[src/rtl/spectrum_bars.sv]
// spectrum_bars: reduces each frame of N_BINS s.12 FFT magnitudes to N_BARS
// band maxima. The maxima are collected in a staging file and copied to the
// display file in a single COMMIT cycle. The display file is read through a
// registered port.
// Optional feature macro: PEAK_DECAY_EN. When it is defined, the display holds
// its peaks and each bar falls by DECAY per frame instead of being overwritten.
module spectrum_bars #(
    parameter int          N_BINS = 256,
    parameter int          N_BARS = 16,
    parameter logic [12:0] DECAY  = 13'd16
) (
    input  logic                      clk,
    input  logic                      rst,
    input  logic [12:0]               mag,
    input  logic                      mag_valid,
    input  logic                      mag_first,
    input  logic [$clog2(N_BARS)-1:0] rd_addr,
    output logic [12:0]               rd_data,
    output logic                      frame_done
);

    localparam int BPB     = N_BINS / N_BARS;
    localparam int BIN_W   = $clog2(N_BINS);
    localparam int BAR_W   = $clog2(N_BARS);
    localparam int LOG_BPB = $clog2(BPB);

    typedef enum logic [1:0] {IDLE, ACCUM, COMMIT} state_t;

    state_t state, state_nxt;
    logic   accept;
    logic   commit;

    logic [BIN_W-1:0] bin_cnt;
    logic [BIN_W-1:0] cur_idx;
    logic [BIN_W-1:0] idx_low;
    logic [BAR_W-1:0] cur_band;
    logic             band_start;
    logic             band_last;
    logic [12:0]      mag_c;
    logic [12:0]      band_max;
    logic [12:0]      new_max;

    logic [12:0] stage [N_BARS];
    logic [12:0] disp  [N_BARS];

    // A negative s.12 magnitude carries no energy: clamp it to zero.
    function automatic logic [12:0] clamp0(input logic [12:0] m);
        return m[12] ? 13'd0 : m;
    endfunction

`ifdef PEAK_DECAY_EN
    // Lower a held peak by DECAY, saturating at zero.
    function automatic logic [12:0] decay_sat0(input logic [12:0] v);
        logic signed [13:0] diff;
        diff = $signed({1'b0, v}) - $signed({1'b0, DECAY});
        return (diff < 0) ? 13'd0 : diff[12:0];
    endfunction
`else
    logic unused_decay;
    assign unused_decay = ^DECAY;
`endif

    // A bin flagged mag_first is always bin 0. In ACCUM this restarts the frame.
    assign cur_idx    = mag_first ? '0 : bin_cnt;
    assign idx_low    = cur_idx & BIN_W'(BPB - 1);
    assign cur_band   = BAR_W'(cur_idx >> LOG_BPB);
    assign band_start = (idx_low == '0);
    assign band_last  = (idx_low == BIN_W'(BPB - 1));
    assign mag_c      = clamp0(mag);
    assign new_max    = (band_start || (mag_c > band_max)) ? mag_c : band_max;

    // Frame sequencing: next state, bin acceptance and the commit strobe.
    always_comb begin
        state_nxt = state;
        accept    = 1'b0;
        commit    = 1'b0;
        case (state)
            IDLE: begin
                if (mag_valid && mag_first) begin
                    accept    = 1'b1;
                    state_nxt = ACCUM;
                end
            end
            ACCUM: begin
                if (mag_valid) begin
                    accept = 1'b1;
                end
            end
            COMMIT: begin
                commit    = 1'b1;
                state_nxt = IDLE;
            end
            default: state_nxt = IDLE;
        endcase
        if (accept && (cur_idx == BIN_W'(N_BINS - 1))) begin
            state_nxt = COMMIT;
        end
    end

    // State register.
    always_ff @(posedge clk) begin
        if (rst) begin
            state <= IDLE;
        end else begin
            state <= state_nxt;
        end
    end

    // Bin counting, running band maximum and write-back of finished bands to staging.
    always_ff @(posedge clk) begin
        if (rst) begin
            bin_cnt  <= '0;
            band_max <= '0;
            for (int b = 0; b < N_BARS; b++) begin
                stage[b] <= '0;
            end
        end else if (accept) begin
            bin_cnt  <= cur_idx + BIN_W'(1);
            band_max <= new_max;
            if (band_last) begin
                stage[cur_band] <= new_max;
            end
        end
    end

    // Copy the whole staging file into the display file in one cycle.
    always_ff @(posedge clk) begin
        if (rst) begin
            for (int b = 0; b < N_BARS; b++) begin
                disp[b] <= '0;
            end
        end else if (commit) begin
            for (int b = 0; b < N_BARS; b++) begin
`ifdef PEAK_DECAY_EN
                if (stage[b] > decay_sat0(disp[b])) begin
                    disp[b] <= stage[b];
                end else begin
                    disp[b] <= decay_sat0(disp[b]);
                end
`else
                disp[b] <= stage[b];
`endif
            end
        end
    end

    // Registered display read port and the frame-done pulse that follows the commit.
    always_ff @(posedge clk) begin
        if (rst) begin
            rd_data    <= '0;
            frame_done <= 1'b0;
        end else begin
            rd_data    <= disp[rd_addr];
            frame_done <= commit;
        end
    end

endmodule

[config.mk]
export PLATFORM = ihp-sg13g2
export DESIGN_NAME = spectrum_bars
export DESIGN_NICKNAME = d
export VERILOG_FILES = /design/src/rtl/spectrum_bars.sv
export SDC_FILE = /design/constraint.sdc
export NUM_CORES = 1
export LEC_CHECK = 0
export ABC_AREA = 1
export BUFFER_PORTS_ARGS = -buffer_cell sg13g2_buf_2
export CAP_MARGIN = 20
export CELL_PAD_IN_SITES_DETAIL_PLACEMENT = 1
export CELL_PAD_IN_SITES_GLOBAL_PLACEMENT = 1
export CORE_ASPECT_RATIO = 0.9
export CORE_MARGIN = 35
export CORE_UTILIZATION = 54
export CTS_BUF_LIST = sg13g2_buf_16
export CTS_CLUSTER_DIAMETER = 50
export DETAILED_ROUTE_END_ITERATION = 12
export GPL_TIMING_DRIVEN = 1
export PLACE_DENSITY_LB_ADDON = 0.1
export SLEW_MARGIN = 20
export SYNTH_ARGS = -nofsm -noshare
export SYNTH_HDL_FRONTEND = slang
export SYNTH_SLANG_ARGS = --single-unit
[constraint.sdc]
create_clock -name clk -period 2.8 [get_ports clk]
set_clock_uncertainty 0.05 [all_clocks]
set_input_delay 0 -clock clk [delete_from_list [all_inputs] [get_ports clk]]
set_output_delay 0 -clock clk [all_outputs]
set_load 0.005 [all_outputs]
[ihp-sg13g2_excerpts/config.mk]
# Some lines of ihp-sg13g2/config.mk
# A value set with ?= is a default, which the design's own settings replace.
export DONT_USE_CELLS += \
sg13g2_lgcp_1 \
sg13g2_sighold \
sg13g2_slgcp_1 \
sg13g2_dfrbp_2
export CORE_MARGIN ?= 17.5
export PLACE_DENSITY ?= 0.65
export MIN_ROUTING_LAYER    ?= Metal2
export MAX_ROUTING_LAYER    ?= Metal5
[ihp-sg13g2_excerpts/tech.lef]
# Some lines of ihp-sg13g2/lef/sg13g2_tech.lef
LAYER Metal2
  TYPE ROUTING ;
  DIRECTION VERTICAL ;
  PITCH 0.48 ;
  WIDTH 0.20 ;
END Metal2
LAYER Metal3
  TYPE ROUTING ;
  DIRECTION HORIZONTAL ;
  PITCH 0.42 ;
  WIDTH 0.20 ;
END Metal3
LAYER Metal4
  TYPE ROUTING ;
  DIRECTION VERTICAL ;
  PITCH 0.48 ;
  WIDTH 0.20 ;
END Metal4
LAYER Metal5
  TYPE ROUTING ;
  DIRECTION HORIZONTAL ;
  PITCH 0.42 ;
  WIDTH 0.20 ;
END Metal5
# Some lines of ihp-sg13g2/lef/sg13g2_stdcell.lef
SITE CoreSite
  CLASS CORE ;
  SIZE 0.48 BY 3.78 ;
END CoreSite
[ihp-sg13g2_excerpts/setRC.tcl]
# Some lines of ihp-sg13g2/setRC.tcl
# Resistance in kohm and capacitance in pF, per um of wire. Final timing uses extracted values instead.
set_layer_rc -layer Metal2 -resistance 2.53519E-03 -capacitance 1.69121E-04
set_layer_rc -layer Metal3 -resistance 1.54329E-03 -capacitance 1.82832E-04
set_layer_rc -layer Metal4 -resistance 6.31424E-04 -capacitance 1.66454E-04
set_layer_rc -layer Metal5 -resistance 6.84051E-04 -capacitance 8.57431E-05
set_wire_rc -signal -resistance 2.07259E-03 -capacitance 1.73072E-04
set_wire_rc -clock -resistance 2.48603E-03 -capacitance 1.44812E-04
[ihp-sg13g2_excerpts/cells.lib]
/* An excerpt, not the whole library; the values are those that the flow read. It holds, for a
   selection of cell families, the type with the most total area after synthesis of the first run.
   It also covers part of the worst setup path after synthesis of the first run. Delay tables are
   given for some arcs of that path, cut to the rows and columns near its slews and loads. Further
   tables are examples, with their first few index points only. Everything else is left out. */
/* ihp-sg13g2/lib/sg13g2_stdcell_typ_1p20V_25C.lib */
library (sg13g2_stdcell_typ_1p20V_25C) {
  delay_model : table_lookup;
  capacitive_load_unit (1,pf);
  leakage_power_unit : "1pW";
  time_unit : "1ns";
  voltage_unit : "1V";
  nom_temperature : 25;
  nom_voltage : 1.2;
  operating_conditions (sg13g2_stdcell_typ_1p20V_25C) {
    process : 1;
    temperature : 25;
    voltage : 1.2;
  }
  lu_table_template (TIMING_DELAY_7x7ds1) {
    variable_1 : input_net_transition;
    variable_2 : total_output_net_capacitance;
  }
  power_lut_template (passive_POWER_7x1ds1) {
    variable_1 : input_transition_time;
  }
  cell (sg13g2_buf_8) {
    area : 23.5872;
    pin (X) {
      direction : "output";
      function : "A";
      timing () {
        related_pin : "A";
        timing_sense : positive_unate;
        timing_type : combinational;
        cell_fall (TIMING_DELAY_7x7ds1) {
          index_1 ("0.0186, 0.0966, 0.174");
          index_2 ("0.001, 0.1872, 0.312");
          values ( \
            "0.0630408, 0.128584, 0.164302", \
            "0.100198, 0.166951, 0.202729", \
            "0.124937, 0.193854, 0.229647" \
          );
        }
      }
    }
    pin (A) {
      direction : "input";
      capacitance : 0.00856578;
      rise_capacitance : 0.00870885;
      fall_capacitance : 0.00842272;
    }
  }
  cell (sg13g2_dfrbpq_1) {
    area : 48.9888;
    cell_leakage_power : 510.516;
    pin (Q) {
      direction : "output";
      function : "IQ";
      timing () {
        related_pin : "CLK";
        timing_sense : non_unate;
        timing_type : rising_edge;
        cell_fall (TIMING_DELAY_7x7ds1) {
          index_1 ("0.0186, 0.0966");
          index_2 ("0.001, 0.0234");
          values ( \
            "0.154285, 0.209118", \
            "0.191894, 0.246853" \
          );
        }
      }
    }
    pin (CLK) {
      direction : "input";
      capacitance : 0.00276968;
      rise_capacitance : 0.00296935;
      fall_capacitance : 0.00253673;
      internal_power () {
        rise_power (passive_POWER_7x1ds1) {
          index_1 ("0.0186, 0.0966, 0.174");
          values ( \
            "0.0110468, 0.0106605, 0.0106869" \
          );
        }
      }
    }
    pin (D) {
      direction : "input";
      capacitance : 0.00141962;
      rise_capacitance : 0.00140953;
      fall_capacitance : 0.00142972;
    }
    pin (RESET_B) {
      direction : "input";
      capacitance : 0.00508666;
      rise_capacitance : 0.00509659;
      fall_capacitance : 0.00507838;
    }
    ff (IQ,IQN) {
      clear : "RESET_B'";
      clocked_on : "CLK";
      next_state : "D";
    }
  }
  cell (sg13g2_inv_1) {
    area : 5.4432;
    cell_leakage_power : 63.0032;
    pin (Y) {
      direction : "output";
      function : "!(A)";
    }
    pin (A) {
      direction : "input";
      capacitance : 0.00286745;
      rise_capacitance : 0.0029192;
      fall_capacitance : 0.00281571;
    }
  }
  cell (sg13g2_nand2_1) {
    area : 7.2576;
    cell_leakage_power : 81.2456;
    pin (Y) {
      direction : "output";
      function : "!(A*B)";
    }
    pin (A) {
      direction : "input";
      capacitance : 0.00288593;
      rise_capacitance : 0.00292764;
      fall_capacitance : 0.00284422;
    }
    pin (B) {
      direction : "input";
      capacitance : 0.00297812;
      rise_capacitance : 0.00309603;
      fall_capacitance : 0.0028602;
    }
  }
  cell (sg13g2_nand3_1) {
    area : 9.072;
    pin (Y) {
      direction : "output";
      function : "!(A*B*C)";
      timing () {
        related_pin : "A";
        timing_sense : negative_unate;
        timing_type : combinational;
        cell_rise (TIMING_DELAY_7x7ds1) {
          index_1 ("0.0186, 0.0966, 0.174");
          index_2 ("0.001, 0.0234, 0.039");
          values ( \
            "0.0256186, 0.0893872, 0.132626", \
            "0.0492942, 0.132368, 0.176997", \
            "0.0610425, 0.166523, 0.216295" \
          );
        }
      }
    }
    pin (A) {
      direction : "input";
      capacitance : 0.00287977;
      rise_capacitance : 0.00291574;
      fall_capacitance : 0.0028438;
    }
    pin (B) {
      direction : "input";
      capacitance : 0.00300949;
      rise_capacitance : 0.00311491;
      fall_capacitance : 0.00290407;
    }
    pin (C) {
      direction : "input";
      capacitance : 0.00297917;
      rise_capacitance : 0.00310025;
      fall_capacitance : 0.00285809;
    }
  }
  cell (sg13g2_nor3_1) {
    area : 9.072;
    pin (Y) {
      direction : "output";
      function : "!(A+B+C)";
      timing () {
        related_pin : "A";
        timing_sense : negative_unate;
        timing_type : combinational;
        cell_rise (TIMING_DELAY_7x7ds1) {
          index_1 ("0.0186, 0.0966");
          index_2 ("0.001, 0.0234");
          values ( \
            "0.0767666, 0.275602", \
            "0.10234, 0.302984" \
          );
        }
      }
    }
    pin (A) {
      direction : "input";
      capacitance : 0.00301098;
      rise_capacitance : 0.00297013;
      fall_capacitance : 0.00305182;
    }
    pin (B) {
      direction : "input";
      capacitance : 0.00302226;
      rise_capacitance : 0.00301265;
      fall_capacitance : 0.00303188;
    }
    pin (C) {
      direction : "input";
      capacitance : 0.00289876;
      rise_capacitance : 0.00297618;
      fall_capacitance : 0.00282134;
    }
  }
  cell (sg13g2_o21ai_1) {
    area : 9.072;
    cell_leakage_power : 126.64;
    pin (Y) {
      direction : "output";
      function : "!((A1+A2)*B1)";
    }
    pin (A1) {
      direction : "input";
      capacitance : 0.00337155;
      rise_capacitance : 0.00346418;
      fall_capacitance : 0.00327892;
    }
    pin (A2) {
      direction : "input";
      capacitance : 0.0033406;
      rise_capacitance : 0.00352754;
      fall_capacitance : 0.00315366;
    }
    pin (B1) {
      direction : "input";
      capacitance : 0.00320963;
      rise_capacitance : 0.00329962;
      fall_capacitance : 0.00311964;
    }
  }
}
## Cells and area after synthesis of the first run, for the excerpt's cell types

Cells by type:

| library cell | count | area (µm²) |
|---|---|---|
| dfrbpq_1 | 453 | 22,191.9 |
| nand2_1 | 626 | 4,543.3 |
| nand3_1 | 297 | 2,694.4 |
| o21ai_1 | 292 | 2,649.0 |
| inv_1 | 250 | 1,360.8 |
| buf_8 | 37 | 872.7 |
| nor3_1 | 14 | 127.0 |
| other types (25) | 520 | 5,578.8 |
| total | 2,489 | 40,018.0 |

## Worst setup path after synthesis of the first run, arc by arc

No wires, ideal clock.

- Path kind: register to register
- Clock arrival at the launching flip-flop: 0.0000 ns

Arc by arc:

| library cell | timing arc | transitions | input slew (ns) | output load (pF) | arc delay (ns) | arrival at the output (ns) |
|---|---|---|---|---|---|---|
| dfrbpq_1 | CLK to Q | rise to fall | 0.0000 | 0.0146 | 0.1786 | 0.1786 |
| nor3_1 | A to Y | fall to rise | 0.0535 | 0.0058 | 0.1306 | 0.3093 |
| nor2_2 | A to Y | rise to fall | 0.1121 | 0.0077 | 0.0655 | 0.3748 |
| nand2_2 | A to Y | fall to rise | 0.0409 | 0.0057 | 0.0332 | 0.4080 |
| nand2_2 | A to Y | rise to fall | 0.0292 | 0.0055 | 0.0408 | 0.4488 |
| nand2_2 | A to Y | fall to rise | 0.0325 | 0.0057 | 0.0310 | 0.4797 |
| nand2_2 | A to Y | rise to fall | 0.0284 | 0.0055 | 0.0405 | 0.5203 |
| nand2_2 | A to Y | fall to rise | 0.0392 | 0.0057 | 0.0328 | 0.5530 |
| nand2_2 | A to Y | rise to fall | 0.0285 | 0.0055 | 0.0406 | 0.5936 |
| nand2_2 | A to Y | fall to rise | 0.0322 | 0.0057 | 0.0309 | 0.6245 |
| nand2_2 | A to Y | rise to fall | 0.0365 | 0.0055 | 0.0429 | 0.6674 |
| nand2_2 | A to Y | fall to rise | 0.0323 | 0.0057 | 0.0309 | 0.6983 |
| nand2_2 | A to Y | rise to fall | 0.0396 | 0.0055 | 0.0438 | 0.7421 |
| nand2_2 | A to Y | fall to rise | 0.0394 | 0.0057 | 0.0328 | 0.7749 |
| nand2_2 | A to Y | rise to fall | 0.0397 | 0.0055 | 0.0438 | 0.8188 |
| nand2_2 | A to Y | fall to rise | 0.0333 | 0.0057 | 0.0312 | 0.8500 |
| nand2_2 | A to Y | rise to fall | 0.0347 | 0.0196 | 0.0747 | 0.9247 |
| nand2_2 | A to Y | fall to rise | 0.0814 | 0.0146 | 0.0607 | 0.9854 |
| buf_8 | A to X | rise to rise | 0.0506 | 0.0568 | 0.0934 | 1.0788 |
| nand2_2 | A to Y | rise to fall | 0.0426 | 0.0084 | 0.0515 | 1.1303 |
| buf_8 | A to X | fall to fall | 0.0415 | 0.0367 | 0.0866 | 1.2169 |
| buf_16 | A to X | fall to fall | 0.0299 | 0.0284 | 0.0734 | 1.2903 |
| nand3_1 | A to Y | fall to rise | 0.0217 | 0.0057 | 0.0401 | 1.3304 |
| nand2_2 | A to Y | rise to fall | 0.0497 | 0.0014 | 0.0371 | 1.3675 |

- Arrival time: 1.3675 ns
- Required time: 2.6310 ns
- Slack: 1.2635 ns

==> results.md, run 1 <==
* CTS H-tree depth at 4
* Largest cells by area after synthesis: dfrbpq_1, nand2_1, nand3_1, o21ai_1, nand2_2
* Die span in x at 357.0 um
* Worst hold path class: in -> reg
* Pin count of the biggest net entering global routing at 17
* TritonCTS Sinks at 453
* CP Max Fanout at 8
* Area grow syn2layout at 19.49%
* Violated checks: fanout limit
* Final hold vios at 0
* Routed Antenna Nets at 0
* CTS Buffer Depth at 3
* Drt total wl at 100.8 mm
* Crit end category: flop
* Yosys top cell area share at 55.45%
* Pwr dens at 358.3 mW/mm^2
* Routability cong. at 0.4754
* Core Rows at 67
* Synth Cell Area at 0.04002 sq mm
* Ys flop type: dfrbpq_1
* Yosys Warn Count at 1
* Via count at 18540
* Initial antenna violation count at 0
* Max Cap Viol at 0
* CTS tree: built
* Total negative slack at 0 ns
* First-pass GRT wire length at 150.9 mm
* Detailed Routing Iterations Pass 1 at 4
* Critical path type: reg -> reg
* CP arrival at 2.45 ns
* FF+latch count, synth at 453
* Internal power at 14130 uW
* Fmax at 0.4358 GHz
* Placed insts at 3029
* Syn avg cell area at 16.08 sq um
* Worst skew pair latency at 0.33 ns
* Final Net Count at 3151
* Core area at 0.07257 sq mm
* Switching Share at 17.54%
* Post-CTS Setup Bufs at 0
* Vias in the first global route at 19540
* Finished Layout Cells at 3183
* GRT overflow at 0
* Post-Syn Instances at 2489
* DP HPWL at 72.94 mm
* Status: finished with violations
* Number of buffers created by CTS at 88
* Die height at 328.3 um
* DRC Markers at 0
* Synth area leader: dfrbpq_1
* GRT Resource Usage Total at 11.12%
* Clock-pin transition on the worst setup and hold timing paths at 0.03 ns
* Max-fanout violation count at 1
* Root buf cell: buf_16
* Unrepaired setup endpoints after global routing: false
* Psw at 3006 uW
* Max Slew Vio Count at 0
* Startpoint types: flop
* Fill cell count at 4729
* Critical Path RT at 2.95 ns
* Clock power frac at 44.2%
* Final setup vio count at 0
* Unique masters post-synth at 32
* Wirelength per Cell at 31.66 um
* Worst-margin pin slew at 0.7812 ns
* Final min period at 2.295 ns
* Final worst path period share at 81.96%
* # port buffers at 34
* IO Count at 35
* Initial DRC count at 1115
* Sequential share of power at 51.5%
* Via/cell ratio at 5.825
* Share of cells above drive strength 1 at 11.22%
* Peak supply drop at 10.44 mV
* Antenna Cells at 0
* Well Taps at 0
* Static leakage at 1.480 uW
* Comb pwr share at 4.3%
* Rel. slew slack at 68.84%
* Die area at 0.1172 sq mm
* Flop-to-flop setup slack at 0.51 ns
* Sequential area share after synthesis at 55.45%
* Initial core utilization at 55.14%
[layout by cell type (no fill, tap or decap), types with 2 or more instances in the layout]
cell and n:
a21o_1 13, a21oi_1 86, a221oi_1 10, a22oi_1 12, and2_1 14, buf_1 228, buf_16 98, buf_2 47
buf_4 2, buf_8 4, dfrbpq_1 453, dlygate4sd3_1 11, inv_1 270, inv_2 17, inv_4 17, mux2_1 4
nand2_1 626, nand2_2 136, nand2b_1 2, nand3_1 297, nand4_1 2, nor2_1 30, nor2_2 28, nor2b_1 5
nor3_1 14, nor3_2 6, o21ai_1 292, tiehi 453, xnor2_1 2
[state kept, by name, indices dropped and copies added (netlist names)]
name and flops:
band_max 13, stage 208, frame_done 1, state 2, bin_cnt 8, disp 208, rd_data 13
[cell families after synthesis]
family | share of synthesized area [%]
other | 0.01814
AOI/OAI and AO/OA | 9.670
DFF | 55.45
xor gates and xnor gates | 0.07254
and+or+nand+nor | 24.30
buffers and inverters | 10.30
muxes | 0.1814
[path summary, 6_finish.rpt]
| check | to | cells past startpoint | startpoint |
|---|---|---|---|
| max reg2reg | stage[6][9]$_SDFFCE_PN0P_ | 23 | band_max[1]$_SDFFE_PP0P_ |
| max | stage[6][9]$_SDFFCE_PN0P_ | 23 | band_max[1]$_SDFFE_PP0P_ |
| min | stage[9][8]$_SDFFCE_PN0P_ | 5 | mag[8] |
| min reg2reg | disp[4][1]$_SDFFCE_PN0P_ | 2 | stage[4][1]$_SDFFCE_PN0P_ |
[area by class of cell]
cell class,instances,area (sq um),area share (%)
clock buffer,98,4445,9.296
clock inverter,45,348.4,0.7285
inverter,260,1464,3.062
multi-input combinational,1582,13700,28.64
sequential,453,22190,46.41
tie,453,3288,6.875
timing repair buffer,292,2384,4.986
[cell usage after synthesis (5+ instances only)]
master / number
buf_4: 22
nor2_1: 30
buf_2: 20
a22oi_1: 12
nand3_1: 297
nand2_1: 626
a21o_1: 13
dfrbpq_1: 453
nor2b_1: 5
buf_1: 102
nor3_2: 6
buf_16: 12
buf_8: 37
inv_1: 250
nor2_2: 28
o21ai_1: 292
and2_1: 14
a221oi_1: 10
nand2_2: 136
nor3_1: 14
a21oi_1: 86
inv_2: 8
[metal layers]
metal	vias up	global-route usage [%]	routed length, um
Metal2	8857	27.65	53650
Metal5	-	0.02612	60
Metal3	466	17.42	43630
Metal1	9216	-	-
Metal4	2	0.3932	3435
[metrics by stage]
stage	instance area [sq um]	hold WS (ns)	worst slack (ns)	total power [uW]	utilization (%)
2_1_floorplan	43300	0.1051	1.264	9473	-
3_3_place_gp	42840	0.1518	0.5580	9560	59.03
3_5_place_dp	42850	0.1558	0.4345	9575	59.04
4_1_cts	47820	0.01819	0.5359	17080	65.89
5_1_grt	47820	0.03582	0.3340	17440	65.89
6_report	47820	0.07915	0.5051	17140	65.89
[worst max-delay path, cell delays in order, from the launching register on]
cell and delay (ns):
dfrbpq_1 0.21, nor3_1 0.07, nor2_2 0.08, nand2_2 0.05, nand2_2 0.03, nand2_2 0.05
nand2_2 0.03, nand2_2 0.05, nand2_2 0.03, nand2_2 0.05, nand2_2 0.04, nand2_2 0.05
nand2_2 0.03, nand2_2 0.05, nand2_2 0.04, nand2_2 0.05, nand2_2 0.07, buf_1 0.16
nand2_2 0.18, buf_1 0.19, nand2_2 0.11, buf_1 0.27, nand3_1 0.18, nand2_2 0.05
[power by group through the flow]
| stage | clock [uW] | combinational [uW] | sequential [uW] |
|---|---|---|---|
| floorplan | 0 | 585 | 8890 |
| global placement | 0 | 669 | 8890 |
| detailed placement | 0 | 682 | 8890 |
| CTS | 7560 | 702 | 8820 |
| global route | 7820 | 798 | 8820 |
| finish | 7580 | 732 | 8820 |
[what timing repair did]
item | CTS | global route
hold buffers | 11 | 0
hold endpoints to repair | 24 | 0
gates resized for setup | 0 | 0
(Power assumes the default switching activity.)
==> run 2: changes to the inputs <==
--- a/config.mk
+++ b/config.mk
@@ -12,7 +12,7 @@
 export CELL_PAD_IN_SITES_GLOBAL_PLACEMENT = 1
 export CORE_ASPECT_RATIO = 0.9
 export CORE_MARGIN = 35
-export CORE_UTILIZATION = 54
+export CORE_UTILIZATION = 50
 export CTS_BUF_LIST = sg13g2_buf_16
 export CTS_CLUSTER_DIAMETER = 50
 export DETAILED_ROUTE_END_ITERATION = 12
==> constraint.sdc (replaced) <==
create_clock -name clk -period 2.2 [get_ports clk]
set_clock_uncertainty 0.05 [all_clocks]
set_input_delay 0 -clock clk [delete_from_list [all_inputs] [get_ports clk]]
set_output_delay 0 -clock clk [all_outputs]
set_load 0.005 [all_outputs]
==> run 2 against run 1 <==
Effect of this change: the run still ends with fanout limit unresolved; sequential share of layout area down 0.56 points; critical path depth down 2; setup slack worse by 0.32 ns; utilization down 4.5 points; final area up 1.2%; routed wire length down 3.7%; register-to-register slack worse by 0.32 ns; fmax up 14%; die area up 6.3%; global-route usage down 1.1 points.
==> results.md, run 2 (same netlist as run 1, synthesis figures left out) <==
* Violated checks: fanout limit
* GRT overflow at 0
* DRC Markers at 0
* Comb pwr share at 4.3%
* Final hold vios at 0
* Psw at 3849 uW
* Final worst path period share at 91.75%
* Via count at 18200
* Drt total wl at 97.05 mm
* Worst skew pair latency at 0.32 ns
* Switching Share at 17.47%
* Final min period at 2.018 ns
* Core Rows at 70
* Static leakage at 1.851 uW
* Post-route cell area at 0.04840 sq mm
* Place WS at 0.05328 ns
* Crit end category: flop
* Core area at 0.07887 sq mm
* Final setup vio count at 0
* Worst hold path class: in -> reg
* Vias in the first global route at 19300
* Area grow syn2layout at 20.94%
* Regs by FF count: disp: 208 flops, stage: 208 flops
* CTS Buffer Depth at 3
* Pin count of the biggest net entering global routing at 17
* Die span in x at 368.2 um
* First-pass GRT wire length at 145.4 mm
* Root buf cell: buf_16
* Antenna Cells at 0
* # port buffers at 34
* TritonCTS Sinks at 453
* Clock power frac at 44.7%
* Max Cap Viol at 0
* Initial core utilization at 50.74%
* Worst hold stages at 5
* Worst-margin pin slew at 0.4854 ns
* Final worst setup slack at 0.1816 ns
* Routability cong. at 0.4696
* Max Slew Vio Count at 0
* Fmax at 0.4954 GHz
* Number of buffers created by CTS at 92
* CTS tree: built
* Die area at 0.1246 sq mm
* Unrepaired setup endpoints after global routing: false
* Critical Path RT at 2.36 ns
* Initial antenna violation count at 1
* Most common cell after layout, fill and taps aside: nand2_1
* Critical path type: reg -> reg
* Via/cell ratio at 5.635
* Wirelength per Cell at 30.05 um
* Total negative slack at 0 ns
* Status: finished with violations
* Die height at 338.4 um
* Initial DRC count at 951
* Max-fanout violation count at 1
* Internal power at 18180 uW
* GRT Resource Usage Total at 10.06%
* Share of cells above drive strength 1 at 12.82%
* Peak supply drop at 6.303 mV
* Most frequent cells in the layout: nand2_1, dfrbpq_1, tiehi
* Startpoint types: flop
* IO Count at 35
* CP Max Fanout at 8
* CTS H-tree depth at 4
* CP arrival at 2.17 ns
* Routed Antenna Nets at 0
* Reg2reg path depth at 21
* Sequential share of power at 51.0%
* Cts repair resizes at 0
* Cell Area, Placed at 0.04333 sq mm
* Final Net Count at 3193
* Pwr dens at 455.3 mW/mm^2
* Rel. slew slack at 80.64%
* Clock-pin transition on the worst setup and hold timing paths at 0.02 ns
* Detailed Routing Iterations Pass 1 at 4
* DP HPWL at 73.59 mm
* Well Taps at 0
-- run 2: changes by cell type in the layout (fill, tap and decap cells not counted), sizes merged --
cell | before | now
buf | 379 | 425
inv | 305 | 312
dlygate4sd3 | 11 | 5
-- run 2: timing repair --
item | in CTS | in global routing
setup buffers | 0 | 2
setup endpoints to repair | 0 | 2
hold endpoints to repair | 10 | 0
hold buffers | 5 | 0
-- run 2: layout make-up --
cell class / instances / area [sq um]
multi-input combinational: 1582 / 13700
tie: 453 / 3288
fill: 5237 / 30470
timing repair buffer: 330 / 2792
inverter: 260 / 1464
sequential: 453 / 22190
clock inverter: 52 / 428.2
clock buffer: 100 / 4536
-- run 2: through the flow --
step / utilization, % / std cells / power (uW) / hold WS (ns)
CTS: 61.33 / 3228 / 22020 / 0.004700
floorplan: - / 2941 / 12060 / 0.1051
global route: 61.36 / 3230 / 22480 / 0.03442
global placement: 54.94 / 3071 / 12210 / 0.1763
finish: 61.36 / 3230 / 22030 / 0.04293
detailed placement: 54.94 / 3071 / 12230 / 0.1762
-- run 2: final timing paths --
kind,from,slack (ns),endpoint
max reg2reg,band_max[1]$_SDFFE_PP0P_,0.18,stage[1][1]$_SDFFCE_PN0P_
max,band_max[1]$_SDFFE_PP0P_,0.18,stage[1][1]$_SDFFCE_PN0P_
min reg2reg,stage[6][8]$_SDFFCE_PN0P_,0.23,disp[6][8]$_SDFFCE_PN0P_
min,mag[10],0.04,stage[13][10]$_SDFFCE_PN0P_
-- run 2: layer usage --
layer	vias up	wire, um	GRT usage (%)
Metal1	9294	-	-
Metal2	8582	52520	25.28
Metal3	323	41510	15.58
Metal4	2	2976	0.4716
Metal5	-	38	0
-- run 2: power groups by stage --
stage	clock network [uW]	logic [uW]	registers, uW
6_report	9850	952	11200
3_5_place_dp	0	910	11300
4_1_cts	9870	923	11200
5_1_grt	10200	1040	11200
3_3_place_gp	0	894	11300
2_1_floorplan	0	745	11300
-- run 2: worst max-delay path: stages (launching register included) --
cell and delay, ns:
dfrbpq_1 0.20, nor3_1 0.14, nor2_2 0.07, nand2_2 0.04, nand2_2 0.04, nand2_2 0.03, nand2_2 0.05, nand2_2 0.04
nand2_2 0.04, nand2_2 0.03, nand2_2 0.05, nand2_2 0.04, nand2_2 0.05, nand2_2 0.04, nand2_2 0.05, nand2_2 0.03
nand2_2 0.09, nand2_2 0.10, nand2_1 0.42, buf_8 0.19, nand3_1 0.05, nand2_1 0.05
==> run 3: changes to the inputs <==
--- a/config.mk
+++ b/config.mk
@@ -6,7 +6,8 @@
 export NUM_CORES = 1
 export LEC_CHECK = 0
 export ABC_AREA = 1
-export BUFFER_PORTS_ARGS = -buffer_cell sg13g2_buf_2
+export ABC_CLOCK_PERIOD_IN_PS = 2200
+export BUFFER_PORTS_ARGS = -buffer_cell sg13g2_buf_4
 export CAP_MARGIN = 20
 export CELL_PAD_IN_SITES_DETAIL_PLACEMENT = 1
 export CELL_PAD_IN_SITES_GLOBAL_PLACEMENT = 1
==> run 3 against run 2 <==
Effect of this change: the flow still finishes with violations (fanout limit); combinational power grew 2%; via count down 0.54%; sequential power about the same; fmax is 2.4% lower; routed wire length up 0.52%; utilization is 0.28 points higher; sequential share of layout area shrank 0.21 points; largest cell class unchanged.
==> results.md, run 3 (same netlist as run 1, synthesis figures left out) <==
* Total negative slack at 0 ns
* CTS Buffer Depth at 3
* Wirelength per Cell at 30.26 um
* Max Slew Vio Count at 0
* Worst min-delay path startpoint: mag[8]
* Most frequent cells in the layout: nand2_1, dfrbpq_1, tiehi
* Vias in the first global route at 19240
* Startpoint types: flop
* # port buffers at 34
* Critical Path Max Stage Delay at 0.20 ns
* Well Taps at 0
* Max-fanout violation count at 1
* Share of cells above drive strength 1 at 12.56%
* Comb pwr share at 4.4%
* Unrepaired setup endpoints after global routing: false
* Clock power frac at 44.7%
* Critical path type: reg -> reg
* CP Max Fanout at 7
* Worst R2R End: stage[6][7]$_SDFFCE_PN0P_
* Sequential share of power at 50.9%
* CP Buf/Inv Count at 2
* Core Rows at 70
* Die span in x at 368.2 um
* Static leakage at 1.843 uW
* Levels on crit path at 22
* CP arrival at 2.23 ns
* Worst Hold Path EP: stage[8][8]$_SDFFCE_PN0P_
* Fmax at 0.4834 GHz
* Worst hold stages at 6
* Clock-pin transition on the worst setup and hold timing paths at 0.02 ns
* Global routing usage on Metal4 at 0.09160%
* Top Usage Layer GRT: Metal2
* Crit path max-delay family: simple AND/OR/NAND/NOR gates
* Drt total wl at 97.56 mm
* Critical Path RT at 2.36 ns
* Internal power at 18240 uW
* CTS H-tree depth at 4
* Rel. slew slack at 76.92%
* GRT overflow at 0
* DRC Markers at 0
* Routed Antenna Nets at 0
* CP Cell Sequence: nor3_1 > nor2_2 > nand2_2 > nand2_2 > nand2_2 > nand2_2 > nand2_2 > nand2_2 > nand2_2 > nand2_2 > nand2_2 > nand2_2 > nand2_2 > nand2_2 > nand2_2 > nand2_2 > nand2_2 > buf_2 > nand2_2 > buf_1 > nand3_1 > nand2_2
* Worst hold path class: in -> reg
* First-pass GRT wire length at 146.2 mm
* Final Net Count at 3196
* CTS tree: built
* Slowest CP cell: dfrbpq_1
* Via/cell ratio at 5.615
* DP HPWL at 73.58 mm
* Switching Share at 17.31%
* Antenna Cells at 0
* Hold_ws at 0.03136 ns
* Initial core utilization at 50.74%
* Number of buffers created by CTS at 90
* Reg2reg path depth at 22
* Regs by FF count: disp: 208 flops, stage: 208 flops
* Die height at 338.4 um
* Worst-margin pin slew at 0.5788 ns
* Worst skew pair latency at 0.33 ns
* Die area at 0.1246 sq mm
* Final Power at 22060 uW
* Status: finished with violations
* Area grow syn2layout at 21.48%
* Routability cong. at 0.4592
* Final worst path period share at 94.03%
* Via count at 18100
* Final hold vios at 0
* Pwr dens at 453.7 mW/mm^2
* Metal2 Usage GRT at 25.55%
* Violated checks: fanout limit
* Final min period at 2.069 ns
* Root buf cell: buf_16
* Metal3 Use GR at 15.88%
* RR Startpoint: band_max[1]$_SDFFE_PP0P_
* Detailed Routing Iterations Pass 1 at 5
* Final setup vio count at 0
* Flop-to-flop setup slack at 0.13 ns
* Core area at 0.07887 sq mm
* CP most frequent cell: nand2_2
* Initial DRC count at 941
* Initial antenna violation count at 0
* TritonCTS Sinks at 453
* Most common cell after layout, fill and taps aside: nand2_1
* IO Count at 35
* Psw at 3817 uW
* Pin count of the biggest net entering global routing at 17
* Max Cap Viol at 0
* GRT Resource Usage Total at 10.12%
* Crit end category: flop
* Peak supply drop at 9.729 mV
-- run 3: cell count changes in the layout (fill, tap and decap cells not counted), sizes merged --
cell,previous run,this run
buf,425,426
dlygate4sd3,5,10
inv,312,300
-- run 3: layout make-up --
| cell class | instances | area (sq um) |
|---|---|---|
| clock inverter | 40 | 346.6 |
| tie | 453 | 3288 |
| fill | 5193 | 30260 |
| sequential | 453 | 22190 |
| timing repair buffer | 335 | 3043 |
| inverter | 260 | 1464 |
| clock buffer | 101 | 4581 |
| multi-input combinational | 1582 | 13700 |
-- run 3: how the worst max path moves through the flow --
stage / startpoint / to / slack, ns
5_1_grt: band_max[1]$_SDFFE_PP0P_ / stage[10][3]$_SDFFCE_PN0P_ / 0.006
3_3_place_gp: band_max[1]$_SDFFE_PP0P_ / stage[3][0]$_SDFFCE_PN0P_ / 0.16
3_5_place_dp: mag[12] / stage[7][0]$_SDFFCE_PN0P_ / 0.07
6_report: band_max[1]$_SDFFE_PP0P_ / stage[6][7]$_SDFFCE_PN0P_ / 0.13
2_1_floorplan: band_max[1]$_SDFFE_PP0P_ / stage[8][10]$_SDFFCE_PN0P_ / 0.66
4_1_cts: bin_cnt[0]$_SDFFE_PP0P_ / stage[8][11]$_SDFFCE_PN0P_ / 0.05
-- run 3: worst reg2reg max path, stage delays in order, from the launching register on --
cell and delay, ns:
dfrbpq_1 0.20, nor3_1 0.15, nor2_2 0.07, nand2_2 0.04, nand2_2 0.05, nand2_2 0.04
nand2_2 0.05, nand2_2 0.04, nand2_2 0.04, nand2_2 0.04, nand2_2 0.05, nand2_2 0.04
nand2_2 0.05, nand2_2 0.04, nand2_2 0.05, nand2_2 0.04, nand2_2 0.10, nand2_2 0.14
buf_2 0.19, nand2_2 0.19, buf_1 0.18, nand3_1 0.09, nand2_2 0.05
-- run 3: timing repair --
item	in CTS	in global routing
setup buffers	0	8
hold endpoints to repair	22	0
hold buffers	10	0
setup endpoints to repair	0	18
gates resized for setup	0	2
-- run 3: power by group through the flow --
stage                     registers [uW]  clock network [uW]  logic [uW]
after detailed placement           11300                   0         910
after global placement             11300                   0         894
final                              11200                9860         969
after global routing               11200               10200        1060
after CTS                          11200                9880         929
after floorplan                    11300                   0         745
-- run 3: layer usage --
metal   wire length, um  part of all wire, %
Metal3            41920                   43
Metal2            52840                   54
Metal5                0                    0
Metal4             2787                  2.9
-- run 3: metrics by stage --
stage | cell area, sq um | utilization, % | instances | setup WS [ns]
3_5_place_dp | 43420 | 55.05 | 3065 | 0.07216
2_1_floorplan | 43300 | - | 2941 | 0.6635
6_report | 48620 | 61.64 | 3224 | 0.1314
4_1_cts | 48510 | 61.51 | 3216 | 0.05109
3_3_place_gp | 43420 | 55.05 | 3065 | 0.1616
5_1_grt | 48620 | 61.64 | 3224 | 0.005843
